File: config.mk
export PLATFORM = asap7
export DESIGN_NAME = execute_muldiv
export DESIGN_NICKNAME = d
export VERILOG_FILES = /design/src/rtl/execute_muldiv.sv
export SDC_FILE = /design/constraint.sdc
export NUM_CORES = 1
export LEC_CHECK = 0
export BUFFER_PORTS_ARGS = -buffer_cell BUFx2_ASAP7_75t_R
export CAP_MARGIN = 20
export CORE_MARGIN = 3
export CORE_UTILIZATION = 60
export CORNER = BC
export DETAILED_ROUTE_END_ITERATION = 12
export HOLD_SLACK_MARGIN = 12.0
export PLACE_DENSITY = 0.82
export SLEW_MARGIN = 25
export SYNTH_ARGS = -nofsm -noshare
export SYNTH_HDL_FRONTEND = slang
export SYNTH_SLANG_ARGS = --single-unit
File: constraint.sdc
# times in ps, capacitances in fF
create_clock -name clk_i -period 690 [get_ports clk_i]
set_input_delay 0 -clock clk_i [delete_from_list [all_inputs] [get_ports clk_i]]
set_output_delay 0 -clock clk_i [all_outputs]
set_load 2 [all_outputs]
File: src/rtl/execute_muldiv.sv
// Multi-cycle RISC-V M-extension execute unit: shift-add multiply and
// restoring divide on operand magnitudes, one bit per cycle, with
// valid/ready handshakes on both sides and a synchronous flush.
//
// state | meaning
// IDLE  | ready_o high, waiting for an operation
// BUSY  | iterating one multiplier / quotient bit per cycle
// FIX   | sign correction and result select into the output registers
// DONE  | valid_o high, outputs held until ready_i
module execute_muldiv #(
    parameter int XLEN = 32
) (
    input  logic            clk_i,
    input  logic            rst_i,
    input  logic            flush_i,
    input  logic            valid_i,
    output logic            ready_o,
    input  logic [2:0]      op_i,
    input  logic [XLEN-1:0] op1_i,
    input  logic [XLEN-1:0] op2_i,
    input  logic [4:0]      addr_rd_i,
    input  logic [XLEN-1:0] pc_i,
    input  logic [XLEN-1:0] pc_plus4_i,
    output logic            valid_o,
    input  logic            ready_i,
    output logic [XLEN-1:0] result_o,
    output logic [4:0]      addr_rd_o,
    output logic [XLEN-1:0] pc_o,
    output logic [XLEN-1:0] pc_plus4_o
);
    localparam int CNT_W = $clog2(XLEN) + 1;

    typedef enum logic [1:0] {S_IDLE, S_BUSY, S_FIX, S_DONE} state_t;

    state_t state_q, state_d;

    logic [2:0]        op_q, op_d;
    logic              s1_q, s1_d, s2_q, s2_d;
    logic              div0_q, div0_d;
    logic [CNT_W-1:0]  cnt_q, cnt_d;
    // multiply: {partial product high, remaining multiplier bits}
    // divide:   low half shifts dividend bits out and quotient bits in
    logic [2*XLEN-1:0] prod_q, prod_d;
    logic [XLEN-1:0]   mcand_q, mcand_d;
    logic [XLEN:0]     rem_q, rem_d;
    logic [4:0]        rd_q, rd_d;
    logic [XLEN-1:0]   pc_q, pc_d, pc4_q, pc4_d;
    logic [XLEN-1:0]   result_q, result_d, pc_out_q, pc_out_d, pc4_out_q, pc4_out_d;
    logic [4:0]        rd_out_q, rd_out_d;

    logic              sgn1_op, sgn2_op, s1_in, s2_in;
    logic [XLEN-1:0]   op1_mag, op2_mag;
    logic [XLEN:0]     mul_sum, mul_add, rem_shift, rem_diff;
    logic              rem_ge, neg_q;
    logic [XLEN-1:0]   mul_hi, quot_fix, rem_fix, fix_res;

    assign sgn1_op = (op_i == 3'd1) || (op_i == 3'd2) || (op_i == 3'd4) || (op_i == 3'd6);
    assign sgn2_op = (op_i == 3'd1) || (op_i == 3'd4) || (op_i == 3'd6);
    assign s1_in   = sgn1_op && op1_i[XLEN-1];
    assign s2_in   = sgn2_op && op2_i[XLEN-1];
    assign op1_mag = s1_in ? -op1_i : op1_i;
    assign op2_mag = s2_in ? -op2_i : op2_i;

    assign mul_sum   = {1'b0, prod_q[2*XLEN-1:XLEN]} + {1'b0, mcand_q};
    assign mul_add   = prod_q[0] ? mul_sum : {1'b0, prod_q[2*XLEN-1:XLEN]};
    assign rem_shift = (rem_q << 1) | {{XLEN{1'b0}}, prod_q[XLEN-1]};
    assign rem_diff  = rem_shift - {1'b0, mcand_q};
    assign rem_ge    = rem_shift >= {1'b0, mcand_q};

    // High half of the negated 2*XLEN product: ~hi plus the carry out of -lo.
    assign neg_q    = s1_q ^ s2_q;
    assign mul_hi   = neg_q ? (~prod_q[2*XLEN-1:XLEN] + XLEN'(prod_q[XLEN-1:0] == '0))
                            : prod_q[2*XLEN-1:XLEN];
    assign quot_fix = neg_q ? -prod_q[XLEN-1:0] : prod_q[XLEN-1:0];
    assign rem_fix  = s1_q ? -rem_q[XLEN-1:0] : rem_q[XLEN-1:0];

    // Result select; a zero divisor bypasses the quotient sign fix.
    always_comb begin
        fix_res = rem_fix;
        unique case (op_q)
            3'd0:              fix_res = prod_q[XLEN-1:0];
            3'd1, 3'd2, 3'd3:  fix_res = mul_hi;
            3'd4, 3'd5:        fix_res = div0_q ? '1 : quot_fix;
            default:           fix_res = rem_fix;
        endcase
    end

    // Next-state and datapath update; flush overrides every state.
    always_comb begin
        state_d   = state_q;
        op_d      = op_q;
        s1_d      = s1_q;
        s2_d      = s2_q;
        div0_d    = div0_q;
        cnt_d     = cnt_q;
        prod_d    = prod_q;
        mcand_d   = mcand_q;
        rem_d     = rem_q;
        rd_d      = rd_q;
        pc_d      = pc_q;
        pc4_d     = pc4_q;
        result_d  = result_q;
        rd_out_d  = rd_out_q;
        pc_out_d  = pc_out_q;
        pc4_out_d = pc4_out_q;
        if (flush_i) begin
            state_d = S_IDLE;
        end else begin
            unique case (state_q)
                S_IDLE: begin
                    if (valid_i) begin
                        op_d    = op_i;
                        s1_d    = s1_in;
                        s2_d    = s2_in;
                        div0_d  = (op2_i == '0);
                        cnt_d   = CNT_W'(XLEN);
                        prod_d  = {{XLEN{1'b0}}, op1_mag};
                        mcand_d = op2_mag;
                        rem_d   = '0;
                        rd_d    = addr_rd_i;
                        pc_d    = pc_i;
                        pc4_d   = pc_plus4_i;
                        state_d = S_BUSY;
                    end
                end
                S_BUSY: begin
                    cnt_d = cnt_q - CNT_W'(1);
                    if (op_q[2]) begin
                        rem_d  = rem_ge ? rem_diff : rem_shift;
                        prod_d = {prod_q[2*XLEN-1:XLEN], prod_q[XLEN-2:0], rem_ge};
                    end else begin
                        prod_d = {mul_add, prod_q[XLEN-1:1]};
                    end
                    if (cnt_q == CNT_W'(1)) state_d = S_FIX;
                end
                S_FIX: begin
                    result_d  = fix_res;
                    rd_out_d  = rd_q;
                    pc_out_d  = pc_q;
                    pc4_out_d = pc4_q;
                    state_d   = S_DONE;
                end
                default: begin
                    if (ready_i) state_d = S_IDLE;
                end
            endcase
        end
    end

    // State register.
    always_ff @(posedge clk_i or posedge rst_i) begin
        if (rst_i) state_q <= S_IDLE;
        else       state_q <= state_d;
    end

    // Datapath and output registers.
    always_ff @(posedge clk_i or posedge rst_i) begin
        if (rst_i) begin
            op_q      <= '0;
            s1_q      <= 1'b0;
            s2_q      <= 1'b0;
            div0_q    <= 1'b0;
            cnt_q     <= '0;
            prod_q    <= '0;
            mcand_q   <= '0;
            rem_q     <= '0;
            rd_q      <= '0;
            pc_q      <= '0;
            pc4_q     <= '0;
            result_q  <= '0;
            rd_out_q  <= '0;
            pc_out_q  <= '0;
            pc4_out_q <= '0;
        end else begin
            op_q      <= op_d;
            s1_q      <= s1_d;
            s2_q      <= s2_d;
            div0_q    <= div0_d;
            cnt_q     <= cnt_d;
            prod_q    <= prod_d;
            mcand_q   <= mcand_d;
            rem_q     <= rem_d;
            rd_q      <= rd_d;
            pc_q      <= pc_d;
            pc4_q     <= pc4_d;
            result_q  <= result_d;
            rd_out_q  <= rd_out_d;
            pc_out_q  <= pc_out_d;
            pc4_out_q <= pc4_out_d;
        end
    end

    assign ready_o    = (state_q == S_IDLE);
    assign valid_o    = (state_q == S_DONE);
    assign result_o   = result_q;
    assign addr_rd_o  = rd_out_q;
    assign pc_o       = pc_out_q;
    assign pc_plus4_o = pc4_out_q;

endmodule

File: asap7_excerpts/config.mk
# Some lines of asap7/config.mk
# A value set with ?= is a default, which the design's own settings replace.
export DONT_USE_CELLS          = *x1p*_ASAP7* *xp*_ASAP7*
export DONT_USE_CELLS          += SDF* ICG*
export MIN_ROUTING_LAYER       ?= M2
export MIN_CLK_ROUTING_LAYER   ?= M4
export MAX_ROUTING_LAYER       ?= M7
File: asap7_excerpts/tech.lef
# Some lines of asap7/lef/asap7_tech_1x_201209.lef
LAYER M1
  TYPE ROUTING ;
  DIRECTION VERTICAL ;
  PITCH 0.036 ;
  WIDTH 0.018 ;
END M1
LAYER M2
  TYPE ROUTING ;
  DIRECTION HORIZONTAL ;
  WIDTH 0.018 ;
  PITCH 0.045 0.036 ;
END M2
LAYER M3
  TYPE ROUTING ;
  DIRECTION VERTICAL ;
  PITCH 0.036 ;
  WIDTH 0.018 ;
END M3
LAYER M4
  TYPE ROUTING ;
  DIRECTION HORIZONTAL ;
  PITCH 0.048 ;
  WIDTH 0.024 ;
END M4
LAYER M5
  TYPE ROUTING ;
  DIRECTION VERTICAL ;
  PITCH 0.048 ;
  WIDTH 0.024 ;
END M5
LAYER M6
  TYPE ROUTING ;
  DIRECTION HORIZONTAL ;
  PITCH 0.064 ;
  WIDTH 0.032 ;
END M6
LAYER M7
  TYPE ROUTING ;
  DIRECTION VERTICAL ;
  PITCH 0.064 ;
  WIDTH 0.032 ;
  TYPE ROUTING ;
  DIRECTION VERTICAL ;
END M7
# Some lines of asap7/lef/asap7sc7p5t_28_R_1x_220121a.lef
SITE asap7sc7p5t
  CLASS CORE ;
  SIZE 0.054 BY 0.270 ;
END asap7sc7p5t
File: asap7_excerpts/setRC.tcl
# Some lines of asap7/setRC.tcl
# Resistance in kohm and capacitance in fF, per um of wire. Final timing uses extracted values instead.
set_layer_rc -layer M2 -resistance 4.62311E-02 -capacitance 1.84542E-01
set_layer_rc -layer M3 -resistance 3.63251E-02 -capacitance 1.53955E-01
set_layer_rc -layer M4 -resistance 2.03083E-02 -capacitance 1.89434E-01
set_layer_rc -layer M5 -resistance 1.93005E-02 -capacitance 1.71593E-01
set_layer_rc -layer M6 -resistance 1.18619E-02 -capacitance 1.76146E-01
set_layer_rc -layer M7 -resistance 1.25311E-02 -capacitance 1.47030E-01
set_wire_rc -signal -resistance 3.23151E-02 -capacitance 1.73323E-01
set_wire_rc -clock -resistance 5.13971E-02 -capacitance 1.44549E-01
File: asap7_excerpts/cells.lib
/* An excerpt, not the whole library; the values are those that the flow read. Cells: for some kinds
   of gate, the type with the most instances after synthesis of run 1. Some cells of the worst setup
   path after synthesis of run 1 are included. Some of that path's arcs have their delay table, in
   full. Units and nominal conditions, the same in each file, are given once. Other cells,
   attributes and tables are omitted. */
/* asap7/lib/NLDM/asap7sc7p5t_AO_RVT_FF_nldm_211120.lib.gz */
library (asap7sc7p5t_AO_RVT_FF_nldm_211120) {
  delay_model : table_lookup;
  capacitive_load_unit (1,ff);
  leakage_power_unit : "1pW";
  time_unit : "1ps";
  voltage_unit : "1V";
  input_threshold_pct_fall : 50;
  input_threshold_pct_rise : 50;
  nom_temperature : 0;
  nom_voltage : 0.77;
  output_threshold_pct_fall : 50;
  output_threshold_pct_rise : 50;
  slew_lower_threshold_pct_fall : 10;
  slew_lower_threshold_pct_rise : 10;
  slew_upper_threshold_pct_fall : 90;
  slew_upper_threshold_pct_rise : 90;
  operating_conditions (PVT_0P77V_0C) {
    process : 1;
    temperature : 0;
    voltage : 0.77;
  }
  cell (AO21x1_ASAP7_75t_R) {
    area : 0.08748;
    leakage_power () {
      value : 82.0151;
    }
    pin (Y) {
      direction : output;
      function : "(A1 * A2) + (B)";
    }
    pin (A1) {
      direction : input;
      capacitance : 0.620008;
      rise_capacitance : 0.620008;
      fall_capacitance : 0.611597;
    }
    pin (A2) {
      direction : input;
      capacitance : 0.634173;
      rise_capacitance : 0.634173;
      fall_capacitance : 0.634001;
    }
    pin (B) {
      direction : input;
      capacitance : 0.634463;
      rise_capacitance : 0.626818;
      fall_capacitance : 0.634463;
    }
  }
}
/* asap7/lib/NLDM/asap7sc7p5t_INVBUF_RVT_FF_nldm_220122.lib.gz */
library (asap7sc7p5t_INVBUF_RVT_FF_nldm_211120) {
  cell (INVx1_ASAP7_75t_R) {
    area : 0.04374;
    leakage_power () {
      value : 32.6162;
    }
    pin (Y) {
      direction : output;
      function : "!A";
    }
    pin (A) {
      direction : input;
      capacitance : 0.683716;
      rise_capacitance : 0.683678;
      fall_capacitance : 0.683716;
    }
  }
}
/* asap7/lib/NLDM/asap7sc7p5t_OA_RVT_FF_nldm_211120.lib.gz */
library (asap7sc7p5t_OA_RVT_FF_nldm_211120) {
  cell (OA21x2_ASAP7_75t_R) {
    area : 0.10206;
    leakage_power () {
      value : 118.393;
    }
    pin (Y) {
      direction : output;
      function : "(A1 * B) + (A2 * B)";
    }
    pin (A1) {
      direction : input;
      capacitance : 0.618357;
      rise_capacitance : 0.61012;
      fall_capacitance : 0.618357;
    }
    pin (A2) {
      direction : input;
      capacitance : 0.64849;
      rise_capacitance : 0.64849;
      fall_capacitance : 0.648421;
    }
    pin (B) {
      direction : input;
      capacitance : 0.636321;
      rise_capacitance : 0.636321;
      fall_capacitance : 0.629252;
    }
  }
}
/* asap7/lib/NLDM/asap7sc7p5t_SIMPLE_RVT_FF_nldm_211120.lib.gz */
library (asap7sc7p5t_SIMPLE_RVT_FF_nldm_250407) {
  lu_table_template (delay_template_7x7) {
    variable_1 : input_net_transition;
    variable_2 : total_output_net_capacitance;
  }
  cell (NAND2x1_ASAP7_75t_R) {
    area : 0.08748;
    cell_leakage_power : 73.0228;
    leakage_power () {
      value : 73.0228;
    }
    pin (Y) {
      direction : output;
      function : "(!A) + (!B)";
      timing () {
        related_pin : "A";
        timing_sense : negative_unate;
        timing_type : combinational;
        cell_rise (delay_template_7x7) {
          index_1 ("5, 10, 20, 40, 80, 160, 320");
          index_2 ("0.72, 1.44, 2.88, 5.76, 11.52, 23.04, 46.08");
          values ( \
            "7.75494, 9.7572, 13.6493, 21.2951, 36.4812, 66.7706, 127.311", \
            "9.39398, 11.4082, 15.3268, 23.0008, 38.2052, 68.507, 129.047", \
            "12.2943, 14.6909, 18.764, 26.4519, 41.6977, 72.0438, 132.584", \
            "16.4925, 19.5726, 24.8797, 33.49, 48.736, 79.0879, 139.679", \
            "22.6271, 26.6672, 33.6571, 44.9163, 62.784, 93.2773, 153.858", \
            "31.9254, 37.2873, 46.4897, 61.2265, 84.8613, 121.191, 182.38", \
            "47.13, 54.009, 65.6682, 85.2453, 116.418, 164.373, 238.201" \
          );
        }
      }
    }
    pin (A) {
      direction : input;
      capacitance : 1.07898;
      rise_capacitance : 1.07898;
      fall_capacitance : 1.04531;
    }
    pin (B) {
      direction : input;
      capacitance : 1.08055;
      rise_capacitance : 1.07894;
      fall_capacitance : 1.08055;
    }
  }
  cell (OR3x2_ASAP7_75t_R) {
    area : 0.10206;
    pin (Y) {
      direction : output;
      function : "(A) + (B) + (C)";
      timing () {
        related_pin : "C";
        timing_sense : positive_unate;
        timing_type : combinational;
        cell_fall (delay_template_7x7) {
          index_1 ("5, 10, 20, 40, 80, 160, 320");
          index_2 ("1.44, 2.88, 5.76, 11.52, 23.04, 46.08, 92.16");
          values ( \
            "24.4282, 27.352, 32.0677, 39.999, 54.1627, 81.231, 134.858", \
            "25.3237, 28.2422, 32.9567, 40.8896, 55.0685, 82.1443, 135.765", \
            "27.023, 29.9376, 34.6591, 42.5824, 56.7753, 83.8553, 137.487", \
            "29.9781, 32.9546, 37.7433, 45.7129, 59.8987, 86.976, 140.602", \
            "34.5943, 37.6557, 42.5685, 50.7063, 65.0995, 92.2696, 145.905", \
            "42.199, 45.4343, 50.6399, 58.895, 73.4605, 100.756, 154.493", \
            "55.0278, 58.5305, 64.044, 72.8799, 87.8003, 115.302, 169.005" \
          );
        }
      }
    }
    pin (A) {
      direction : input;
      capacitance : 0.654571;
      rise_capacitance : 0.654571;
      fall_capacitance : 0.653536;
    }
    pin (B) {
      direction : input;
      capacitance : 0.613134;
      rise_capacitance : 0.601292;
      fall_capacitance : 0.613134;
    }
    pin (C) {
      direction : input;
      capacitance : 0.643408;
      rise_capacitance : 0.630368;
      fall_capacitance : 0.643408;
    }
  }
}
/* asap7/lib/NLDM/asap7sc7p5t_SEQ_RVT_FF_nldm_220123.lib */
library (asap7sc7p5t_SEQ_RVT_FF_nldm_220123) {
  cell (DFFASRHQNx1_ASAP7_75t_R) {
    area : 0.37908;
    leakage_power () {
      value : 190.671;
    }
    pin (QN) {
      direction : output;
      function : "IQN";
    }
    pin (CLK) {
      direction : input;
      capacitance : 0.503152;
      rise_capacitance : 0.503152;
      fall_capacitance : 0.502958;
    }
    pin (D) {
      direction : input;
      capacitance : 0.623429;
      rise_capacitance : 0.623429;
      fall_capacitance : 0.620511;
    }
    pin (RESETN) {
      direction : input;
      capacitance : 0.802909;
      rise_capacitance : 0.802909;
      fall_capacitance : 0.800303;
    }
    pin (SETN) {
      direction : input;
      capacitance : 1.16446;
      rise_capacitance : 1.16211;
      fall_capacitance : 1.16446;
    }
    ff (IQN,IQNN) {
      clear : "!SETN";
      clocked_on : "CLK";
      next_state : "!D";
      preset : "!RESETN";
    }
  }
}
; ---- Cells and area after synthesis of run 1, for the excerpt's cell types
[synth_cell_usage]
columns = cell_type, count, area_um2
row1 = DFFASRHQNx1, 312, 118.273
row2 = OA21x2, 278, 28.373
row3 = NAND2x1, 278, 24.319
row4 = INVx1, 208, 9.098
row5 = AO21x1, 198, 17.321
row6 = OR3x2, 1, 0.102
row7 = types not in the excerpt (37), 1268, 146.777
row8 = all cells, 2543, 344.263

; ---- Slew, load and delay along the worst setup path after synthesis of run 1
; Ideal clock, no wire load.
[synth_path_start]
path_type = input-to-reg
port_arrival_ps = 0.0
[synth_path_arcs]
columns = cell_type, arc, edge_in_out, input_transition_ps, load_cap_fF, arc_delay_ps
row1 = OR5x1, E->Y, fall->fall, 0.0, 2.90, 39.0
row2 = OR5x1, E->Y, fall->fall, 22.7, 2.90, 42.5
row3 = OR5x1, E->Y, fall->fall, 22.7, 1.88, 38.9
row4 = OR4x2, D->Y, fall->fall, 17.6, 3.13, 37.3
row5 = OR3x2, C->Y, fall->fall, 16.6, 4.56, 32.1
row6 = OR5x1, D->Y, fall->fall, 18.1, 3.44, 43.2
row7 = OR4x2, D->Y, fall->fall, 25.3, 2.97, 38.0
row8 = OR4x2, D->Y, fall->fall, 16.2, 2.75, 36.3
row9 = NAND2x1, A->Y, fall->rise, 15.6, 1.68, 13.9
row10 = XNOR2x1, B->Y, rise->rise, 16.8, 0.65, 16.3
row11 = OA21x2, A2->Y, rise->rise, 11.7, 0.62, 15.6
[synth_path_end]
t_arrival_ps = 353.2
required_time_ps = 675.3
path_slack_ps = 322.2

==> summary.md, run 1 <==
| Metric | Value |
|---|---|
| Unrepaired setup endpoints after global routing | `no` |
| Clock Power Share | `0.166` |
| Drt wl/cell | `roughly 2.7 µm` |
| Antenna viol nets, final | `0` |
| Routed vias/inst | `approximately 8` |
| Initial DRT Pass Iterations | `5` |
| Failing checks | `max-slew violations` |
| Design Power | `about 3.3 mW` |
| Final Worst Setup Slack | `about 250 ps` |
| Post-synth cell types | `43` |
| All-layer global routing usage | `0.1221` |
| Crit path max fanout | `7` |
| Sequential share of the synthesized area | `0.3436` |
| Root buf cell | `BUFx8` |
| Worst path required time | `743 ps` |
| Slew Limit Fails | `just under 60` |
| Combinational group share of total power | `0.524` |
| Largest net degree at the start of global routing | `between 100 and 150` |
| Final core utilization | `0.7738` |
| Routed wl M3 | `about 5400 µm` |
| Via count of the first global-routing pass | `26.46k` |
| Total number of vias | `between 30k and 40k` |
| # fillers | `roughly 2.3k` |
| Share of layout cells above drive strength 1 | `0.5311` |
| Max frequency | `2.266 GHz` |
| Reg clk slew, reported paths | `about 15 ps` |
| Internal power | `2.059 mW` |
| Initial core utilization | `0.6126` |
| RePlAce Congestion | `0.5981` |
| Max IR drop VDD | `between 3000 and 4000 µV` |
| Final Hold Vio Count | `0` |
| DR WL M4 | `1658 µm` |
| Nets | `3877` |
| First-pass GRT wire length | `~14000 µm` |
| Yosys warning count | `1` |
| Sw frac | `0.3849` |
| Dpl ws | `roughly 260 ps` |
| Layout area overhead | `26.31%` |
| # Post-CTS Setup Buffers | `0` |
| Placeable Area | `561.9 µm²` |
| Hpwl dp | `between 6000 and 7000 µm` |
| H-tree depth | `1` |
| Setup Skew | `approximately 8.1 ps` |
| CP Class | `input pin to flip-flop` |
| Crit path time final | `441.4 ps` |
| Worst hold path type | `input pin to flip-flop` |
| Die Wd | `around 30 µm` |
| PortBufs | `approximately 240` |
| Static leakage | `about 260 nW` |
| Mapped Area | `roughly 340 µm²` |
| Die area | `~900 µm²` |
| Grt ovf | `0` |
| Setup TNS | `0 ps` |
| Post-Place Cell Area | `between 300 and 400 µm²` |
| Startpoint types | `input pin` |
| Ant diodes | `0` |
| Worst hold margin | `about 12 ps` |
| WL M2 | `2858 µm` |
| Iteration-0 DRC Markers | `819` |
| Total Wirelength | `~10000 µm` |
| # setup viols final | `0` |
| Max_cap viols | `0` |
| Ys async rst share | `1.000` |
| Instance count of the mapped netlist | `about 2.5k` |
| Outcome | `finished with violations` |
| CP endpoint kind | `flip-flop` |
| FP Rows | `87` |
| I/O Pins | `~240` |
| Detailed-route DRC error count | `0` |
| Avg Inst Size Synth | `approximately 0.14 µm²` |
| WP data arrival | `slightly below 500 ps` |
| Post-Layout Cell Count | `just under 4k` |
| Hold Buf Count CTS | `between 600 and 700` |
| Post-route cell area | `~430 µm²` |
| Post-CTS resize count | `0` |
| Pwr dens | `roughly 7700 mW/mm²` |
| Switching pwr | `around 1.3 mW` |
| CTS tree | `done` |
| Worst skew pair latency | `71 ps` |
| Post-synth top flop | `DFFASRHQNx1` |
| Die height | `between 20 and 30 µm` |
| CTS Buf Count | `19` |
| Flop pwr share | `0.310` |
| Slew @ Worst Pin | `around 380 ps` |
| Rel. slew slack | `-0.1741` |
| Clock Path Buffers | `3` |
| Post-synthesis register bit count | `312` |
| Clock Sinks | `approximately 310` |
| Final period utilization | `0.6397` |
| # placed instances | `about 3k` |
[cell usage in the layout, fill, tap and decap left out, types with 8 or more instances in the layout]
| cell | n |
|---|---|
| AO21x1 | 198 |
| INVx1 | 207 |
| OR2x2 | 67 |
| NOR2x1 | 37 |
| XOR2x2 | 86 |
| NAND3x1 | 23 |
| OA21x2 | 278 |
| AO221x1 | 37 |
| AND2x2 | 130 |
| AND5x1 | 8 |
| AND3x1 | 88 |
| OAI22x1 | 32 |
| OA211x2 | 65 |
| AOI21x1 | 28 |
| OR3x1 | 44 |
| AO32x1 | 25 |
| BUFx2 | 1040 |
| AO22x1 | 28 |
| AOI211x1 | 14 |
| NAND2x1 | 277 |
| MAJx2 | 52 |
| DFFASRHQNx1 | 312 |
| AND4x1 | 19 |
| BUFx3 | 9 |
| XNOR2x2 | 189 |
| OAI21x1 | 42 |
| OR4x1 | 12 |
| BUFx16f | 18 |
| TIEHIx1 | 312 |
[sequential cells by signal, indices dropped and copies added (netlist names)]
register and cells:
prod_q 64, mcand_q 32, pc4_q 32, pc_o 32, pc_plus4_o 32, pc_q 32, rem_q 32, result_o 32
cnt_q 6, addr_rd_o 5, rd_q 5, op_q 3, state_q 2, div0_q 1, s1_q 1, s2_q 1
[synth_stat cells (3+ instances only)]
library cell / count / area [µm²]
AO32x1: 25 / 2.916
OA21x2: 278 / 28.37
OA211x2: 65 / 7.582
AOI21x1: 28 / 3.266
AND4x1: 19 / 1.939
OA31x2: 3 / 0.6561
OAI21x1: 42 / 4.899
MAJx2: 52 / 6.823
OR3x1: 44 / 3.849
BUFx2: 196 / 14.29
AOI22x1: 4 / 0.5832
AO22x1: 28 / 3.674
OR4x1: 12 / 1.225
XNOR2x2: 189 / 30.31
OA22x2: 7 / 1.021
AO21x1: 198 / 17.32
INVx1: 208 / 9.098
OR4x2: 4 / 0.4666
OR5x1: 6 / 0.6998
OR2x2: 67 / 5.861
AND3x1: 89 / 7.786
OAI22x1: 32 / 4.666
AO221x1: 37 / 5.395
DFFASRHQNx1: 312 / 118.3
AND2x2: 130 / 11.37
AOI211x1: 14 / 2.449
NAND2x1: 278 / 24.32
OR3x4: 5 / 0.6561
NOR2x1: 37 / 3.237
AND5x1: 8 / 0.9331
NAND3x1: 23 / 3.689
XOR2x2: 86 / 13.79
[metal layers]
metal / up-vias / part of all wire / global-route usage
M1: 10690 / - / -
M2: 16360 / 0.27 / 0.2454
M3: 3171 / 0.52 / 0.2699
M4: 376 / 0.16 / 0.04445
M5: 2 / 0.046 / 0.03022
M6: 0 / 0.000096 / 0
M7: - / 0 / 0
[area by class of cell]
cell class,count,area [µm²],share of cell area
Tap cell,174,5.074,0.01167
Clock inverter,9,1.152,0.002649
Multi-Input combinational cell,1825,202.6,0.4660
Inverter,208,9.127,0.02099
Sequential cell,312,118.3,0.2720
Clock buffer,25,6.619,0.01522
Tie cell,312,13.65,0.03138
Timing Repair Buffer,1056,78.29,0.1801
[power groups by stage]
stage / sequential, mW / combinational, mW / clock [mW]
2_1_floorplan: 0.921 / 1.42 / 0
3_3_place_gp: 1.03 / 1.51 / 0
3_5_place_dp: 1.04 / 1.53 / 0
4_1_cts: 1.03 / 1.68 / 0.547
5_1_grt: 1.05 / 1.81 / 0.570
6_report: 1.04 / 1.75 / 0.556
[final timing paths]
path / startpoint / end / slack (ps) / depth (start not counted)
setup reg to reg: op_q[2] / prod_q[61] / 257 / 8
max in group asynchronous: rst_i / rd_q[3] / 575 / 10
hold / removal: op2_i[7] / mcand_q[7] / 12 / 7
hold reg to reg: result_o[6] / result_o[6] / 40 / 1
min in group asynchronous: rst_i / result_o[0] / 15 / 8
setup / recovery: op2_i[0] / mcand_q[29] / 249 / 20
[logic make-up (layout without fill, tap and decap cells)]
family                     count (synthesis)  after routing  synth area share
buffers and inverters                    405           1298           0.06819
xor gates and xnor gates                 276            276            0.1286
adders and majority gates                 54             54           0.02101
other                                      1            312         0.0001271
and+or+nand+nor                          726            726            0.1932
DFF                                      312            312            0.3436
AOI/OAI and AO/OA                        769            769            0.2453
[critical path, cell delays in order]
cell	delay, ps
BUFx2	11
BUFx2	13
BUFx2	13
BUFx2	13
BUFx2	21
OR5x1	40
OR5x1	45
OR5x1	42
OR4x2	39
OR3x2	34
OR5x1	45
OR4x2	40
OR3x4	34
BUFx2	15
NAND2x1	7
BUFx2	18
XNOR2x2	20
BUFx2	12
OA21x2	14
BUFx2	13
(Power assumes the default switching activity.)
==> run 2: changes to the inputs <==
--- a/config.mk
+++ b/config.mk
@@ -5,14 +5,15 @@
 export SDC_FILE = /design/constraint.sdc
 export NUM_CORES = 1
 export LEC_CHECK = 0
+export ABC_AREA = 1
 export BUFFER_PORTS_ARGS = -buffer_cell BUFx2_ASAP7_75t_R
 export CAP_MARGIN = 20
 export CORE_MARGIN = 3
-export CORE_UTILIZATION = 60
+export CORE_UTILIZATION = 56
 export CORNER = BC
 export DETAILED_ROUTE_END_ITERATION = 12
 export HOLD_SLACK_MARGIN = 12.0
-export PLACE_DENSITY = 0.82
+export PLACE_DENSITY = 0.8
 export SLEW_MARGIN = 25
 export SYNTH_ARGS = -nofsm -noshare
 export SYNTH_HDL_FRONTEND = slang
==> constraint.sdc (replaced) <==
# times in ps, capacitances in fF
create_clock -name clk_i -period 400 [get_ports clk_i]
set_input_delay 0 -clock clk_i [delete_from_list [all_inputs] [get_ports clk_i]]
set_output_delay 0 -clock clk_i [all_outputs]
set_load 2 [all_outputs]
==> summary.md, run 2 <==
| Metric | Value |
|---|---|
| Critical path's slowest cell | `DFFASRHQNx1` |
| WP data arrival | `402 ps` |
| CP peak stage delay | `61 ps` |
| Unrepaired setup endpoints after global routing | `no` |
| Post-route cell area | `471.6 µm²` |
| CTS tree | `done` |
| Yosys top cell area share | `0.3161` |
| Startpoint types | `flip-flop` |
| Clock Path Buffers | `3` |
| Routed wl M3 | `slightly above 6000 µm` |
| Iteration-0 DRC Markers | `898` |
| CTS Buf Count | `19` |
| I/O Pins | `244` |
| Outcome | `complete, no violations` |
| Clock Sinks | `between 300 and 400` |
| Max reg flops | `64` |
| Share of layout cells above drive strength 1 | `0.3824` |
| Hpwl dp | `7717 µm` |
| Reg clk slew, reported paths | `approximately 26 ps` |
| RePlAce Congestion | `0.6453` |
| Multi-input gate area | `223.1 µm²` |
| XOR/XNOR Fraction of Synth Area | `0.07431` |
| CP bufs+invs | `3` |
| Most numerous cell in the Yosys netlist | `AO21x1` |
| Nets | `4432` |
| Pwr dens | `between 20000 and 25000 mW/mm²` |
| Most frequent cells in the layout | `1073 x BUFx2, 444 x AO21x1, 406 x NOR2x1, 401 x INVx1` |
| Post-synth cell types | `54` |
| All-layer global routing usage | `0.1334` |
| First-pass GRT wire length | `17150 µm` |
| Worst skew pair latency | `~75 ps` |
| Compound-cell area share of the yosys netlist | `0.2751` |
| Post-synth top flop | `DFFASRHQNx1` |
| Largest net degree at the start of global routing | `between 100 and 150` |
| Mapped Area | `around 370 µm²` |
| Worst path required time | `around 460 ps` |
| Via count of the first global-routing pass | `between 20k and 30k` |
| Final Worst Setup Slack | `approximately 60 ps` |
| CP Class | `flip-flop to flip-flop` |
| Rel. slew slack | `0.1754` |
| DR WL M4 | `approximately 2300 µm` |
| Worst-path cell chain | `INVx1, AND3x1, INVx3, NOR2x1, INVx1, AO21x1, AO21x1, AOI21x1, AOI21x1` |
| Setup TNS | `0 ps` |
| Max_cap viols | `0` |
| Adder-Cell Fraction of Synth Area | `0.006702` |
| PortBufs | `243` |
| Layout area overhead | `26.03%` |
| Crit path max fanout | `31` |
| Final Hold Vio Count | `0` |
| Dpl ws | `a little under 90 ps` |
| Simple-Gate Fraction of Synth Area | `0.2398` |
| Slew @ Worst Pin | `approximately 260 ps` |
| Initial DRT Pass Iterations | `5` |
| Largest family of logic cells by synthesized area | `compound AO/OA/AOI/OAI gates` |
| Die height | `~32 µm` |
| Die Wd | `approximately 32 µm` |
| Antenna viol nets, final | `0` |
| Max IR drop VDD | `about 11000 µV` |
| Reg with most FFs | `prod_q` |
| Avg Inst Size Synth | `around 0.12 µm²` |
| Synth area leader | `DFFASRHQNx1` |
| Post-Place Cell Area | `just over 400 µm²` |
| Commonest non-fill, non-tap cell in the layout | `BUFx2` |
| Static leakage | `about 260 nW` |
| Yosys warning count | `1` |
| Root buf cell | `BUFx8` |
| # fillers | `between 2k and 3k` |
| # setup viols final | `0` |
| FP Rows | `94` |
| Total Wirelength | `~13000 µm` |
| Final period utilization | `0.8495` |
| Total number of vias | `between 30k and 40k` |
| Worst min-delay path startpoint | `op2_i[8]` |
| WL M2 | `3413 µm` |
| Placeable Area | `655.1 µm²` |
| R2r startpoint | `state_q[1]` |
| Instance count of the mapped netlist | `3012` |
| # Post-CTS Setup Buffers | `0` |
| Ys async rst share | `1.000` |
| Crit path time final | `339.8 ps` |
| Crit path launch | `state_q[1]` |
| Worst hold path type | `input pin to flip-flop` |
| Routed vias/inst | `7.627` |
| H-tree depth | `1` |
| Crit path max-delay family | `buffers and inverters` |
| Detailed-route DRC error count | `0` |
| Synth cell count leaders | `444 x AO21x1, 406 x NOR2x1, 403 x INVx1, 312 x DFFASRHQNx1, 181 x NAND2x1` |
| Ant diodes | `0` |
| Sequential share of the synthesized area | `0.3161` |
| Sequential cell area | `roughly 120 µm²` |
| Design Power | `around 9.7 mW` |
| Max frequency | `between 2 and 3 GHz` |
| Setup Skew | `9.682 ps` |
| Initial core utilization | `0.5712` |
| Synth top area cells | `DFFASRHQNx1 32%, AO21x1 10%, NOR2x1 9.5%` |
| CP endpoint kind | `flip-flop` |
| Slew Limit Fails | `0` |
| Grt ovf | `0` |
| Post-synthesis register bit count | `about 310` |
| Drt wl/cell | `~2.8 µm` |
| Die area | `0.001014 mm²` |
run 2: cell types whose count changed in the layout (fill, tap and decap cells not counted), moves of 51 or more:
cell | before | now
NOR2x1 | 37 | 406
AO21x1 | 198 | 444
OA21x2 | 278 | 53
INVx1 | 207 | 401
XNOR2x2 | 189 | 47
AOI21x1 | 28 | 162
OAI21x1 | 42 | 175
NAND2x1 | 277 | 181
OA211x2 | 65 | 6
OR2x2 | 67 | 16
run 2: path summary, 6_finish.rpt:
| kind | to | slack [ps] | cells after the start |
|---|---|---|---|
| max in group asynchronous | rem_q[17] | 261 | 10 |
| worst max-delay path | result_o[26] | 60 | 9 |
| worst min register to register | result_o[3] | 41 | 1 |
| worst max register to register | result_o[26] | 60 | 9 |
| min in group asynchronous | pc_o[12] | 26 | 9 |
| worst min-delay path | mcand_q[8] | 10 | 8 |
run 2: kinds of logic (layout without fill, tap and decap cells):
family,count (synthesis),after routing
AOI/OAI and AO/OA,967,967
and+or+nand+nor,955,955
buffers and inverters,586,1565
DFF,312,312
xor gates and xnor gates,173,173
adders and majority gates,18,18
other,1,312
run 2: power breakdown:
| part | internal (mW) | total [mW] | switching (mW) | leakage, nW |
|---|---|---|---|---|
| clock network | 0.513 | 0.997 | 0.484 | 7.67 |
| logic | 2.84 | 6.14 | 3.30 | 215 |
| registers | 1.84 | 2.53 | 0.690 | 35.2 |
| total | 5.19 | 9.67 | 4.48 | 258 |
run 2: final cells by class:
| class | instances | area share |
|---|---|---|
| inverters | 415 | 0.03926 |
| flip-flops and latches | 312 | 0.2508 |
| clock buffers | 28 | 0.01515 |
| well taps | 236 | 0.01459 |
| tie cells | 312 | 0.02894 |
| clock inverters | 6 | 0.002473 |
| multi-input cells | 2113 | 0.4731 |
| repair buffers | 1116 | 0.1757 |
run 2: worst register-to-register path: cells and delay by family, from the launching register on:
kind,cells,stage delay (ps)
compound gates,4,66
buf+inv,3,100
flops,1,61
simple gates,2,104
run 2: metrics by stage:
step	cells	hold slack, ps	utilization
6_report	4538	9.518	0.7199
3_3_place_gp	3674	14.79	0.6143
2_1_floorplan	3323	2.920	-
5_1_grt	4538	12.14	0.7199
4_1_cts	4452	-28.27	0.7099
3_5_place_dp	3674	14.96	0.6143
run 2: routing by layer:
layer | vias to the layer above | global-route usage | part of all wire
M7 | - | 0 | 0
M6 | 0 | 0 | 0
M5 | 0 | 0.03241 | 0.059
M4 | 488 | 0.04698 | 0.18
M3 | 4022 | 0.2792 | 0.49
M2 | 18040 | 0.2898 | 0.27
M1 | 12070 | - | -
run 2: timing repair:
item | in CTS | in global routing
hold buffers | 744 | 85
endpoints found under the setup margin | 0 | 0
hold endpoints to repair | 328 | 42
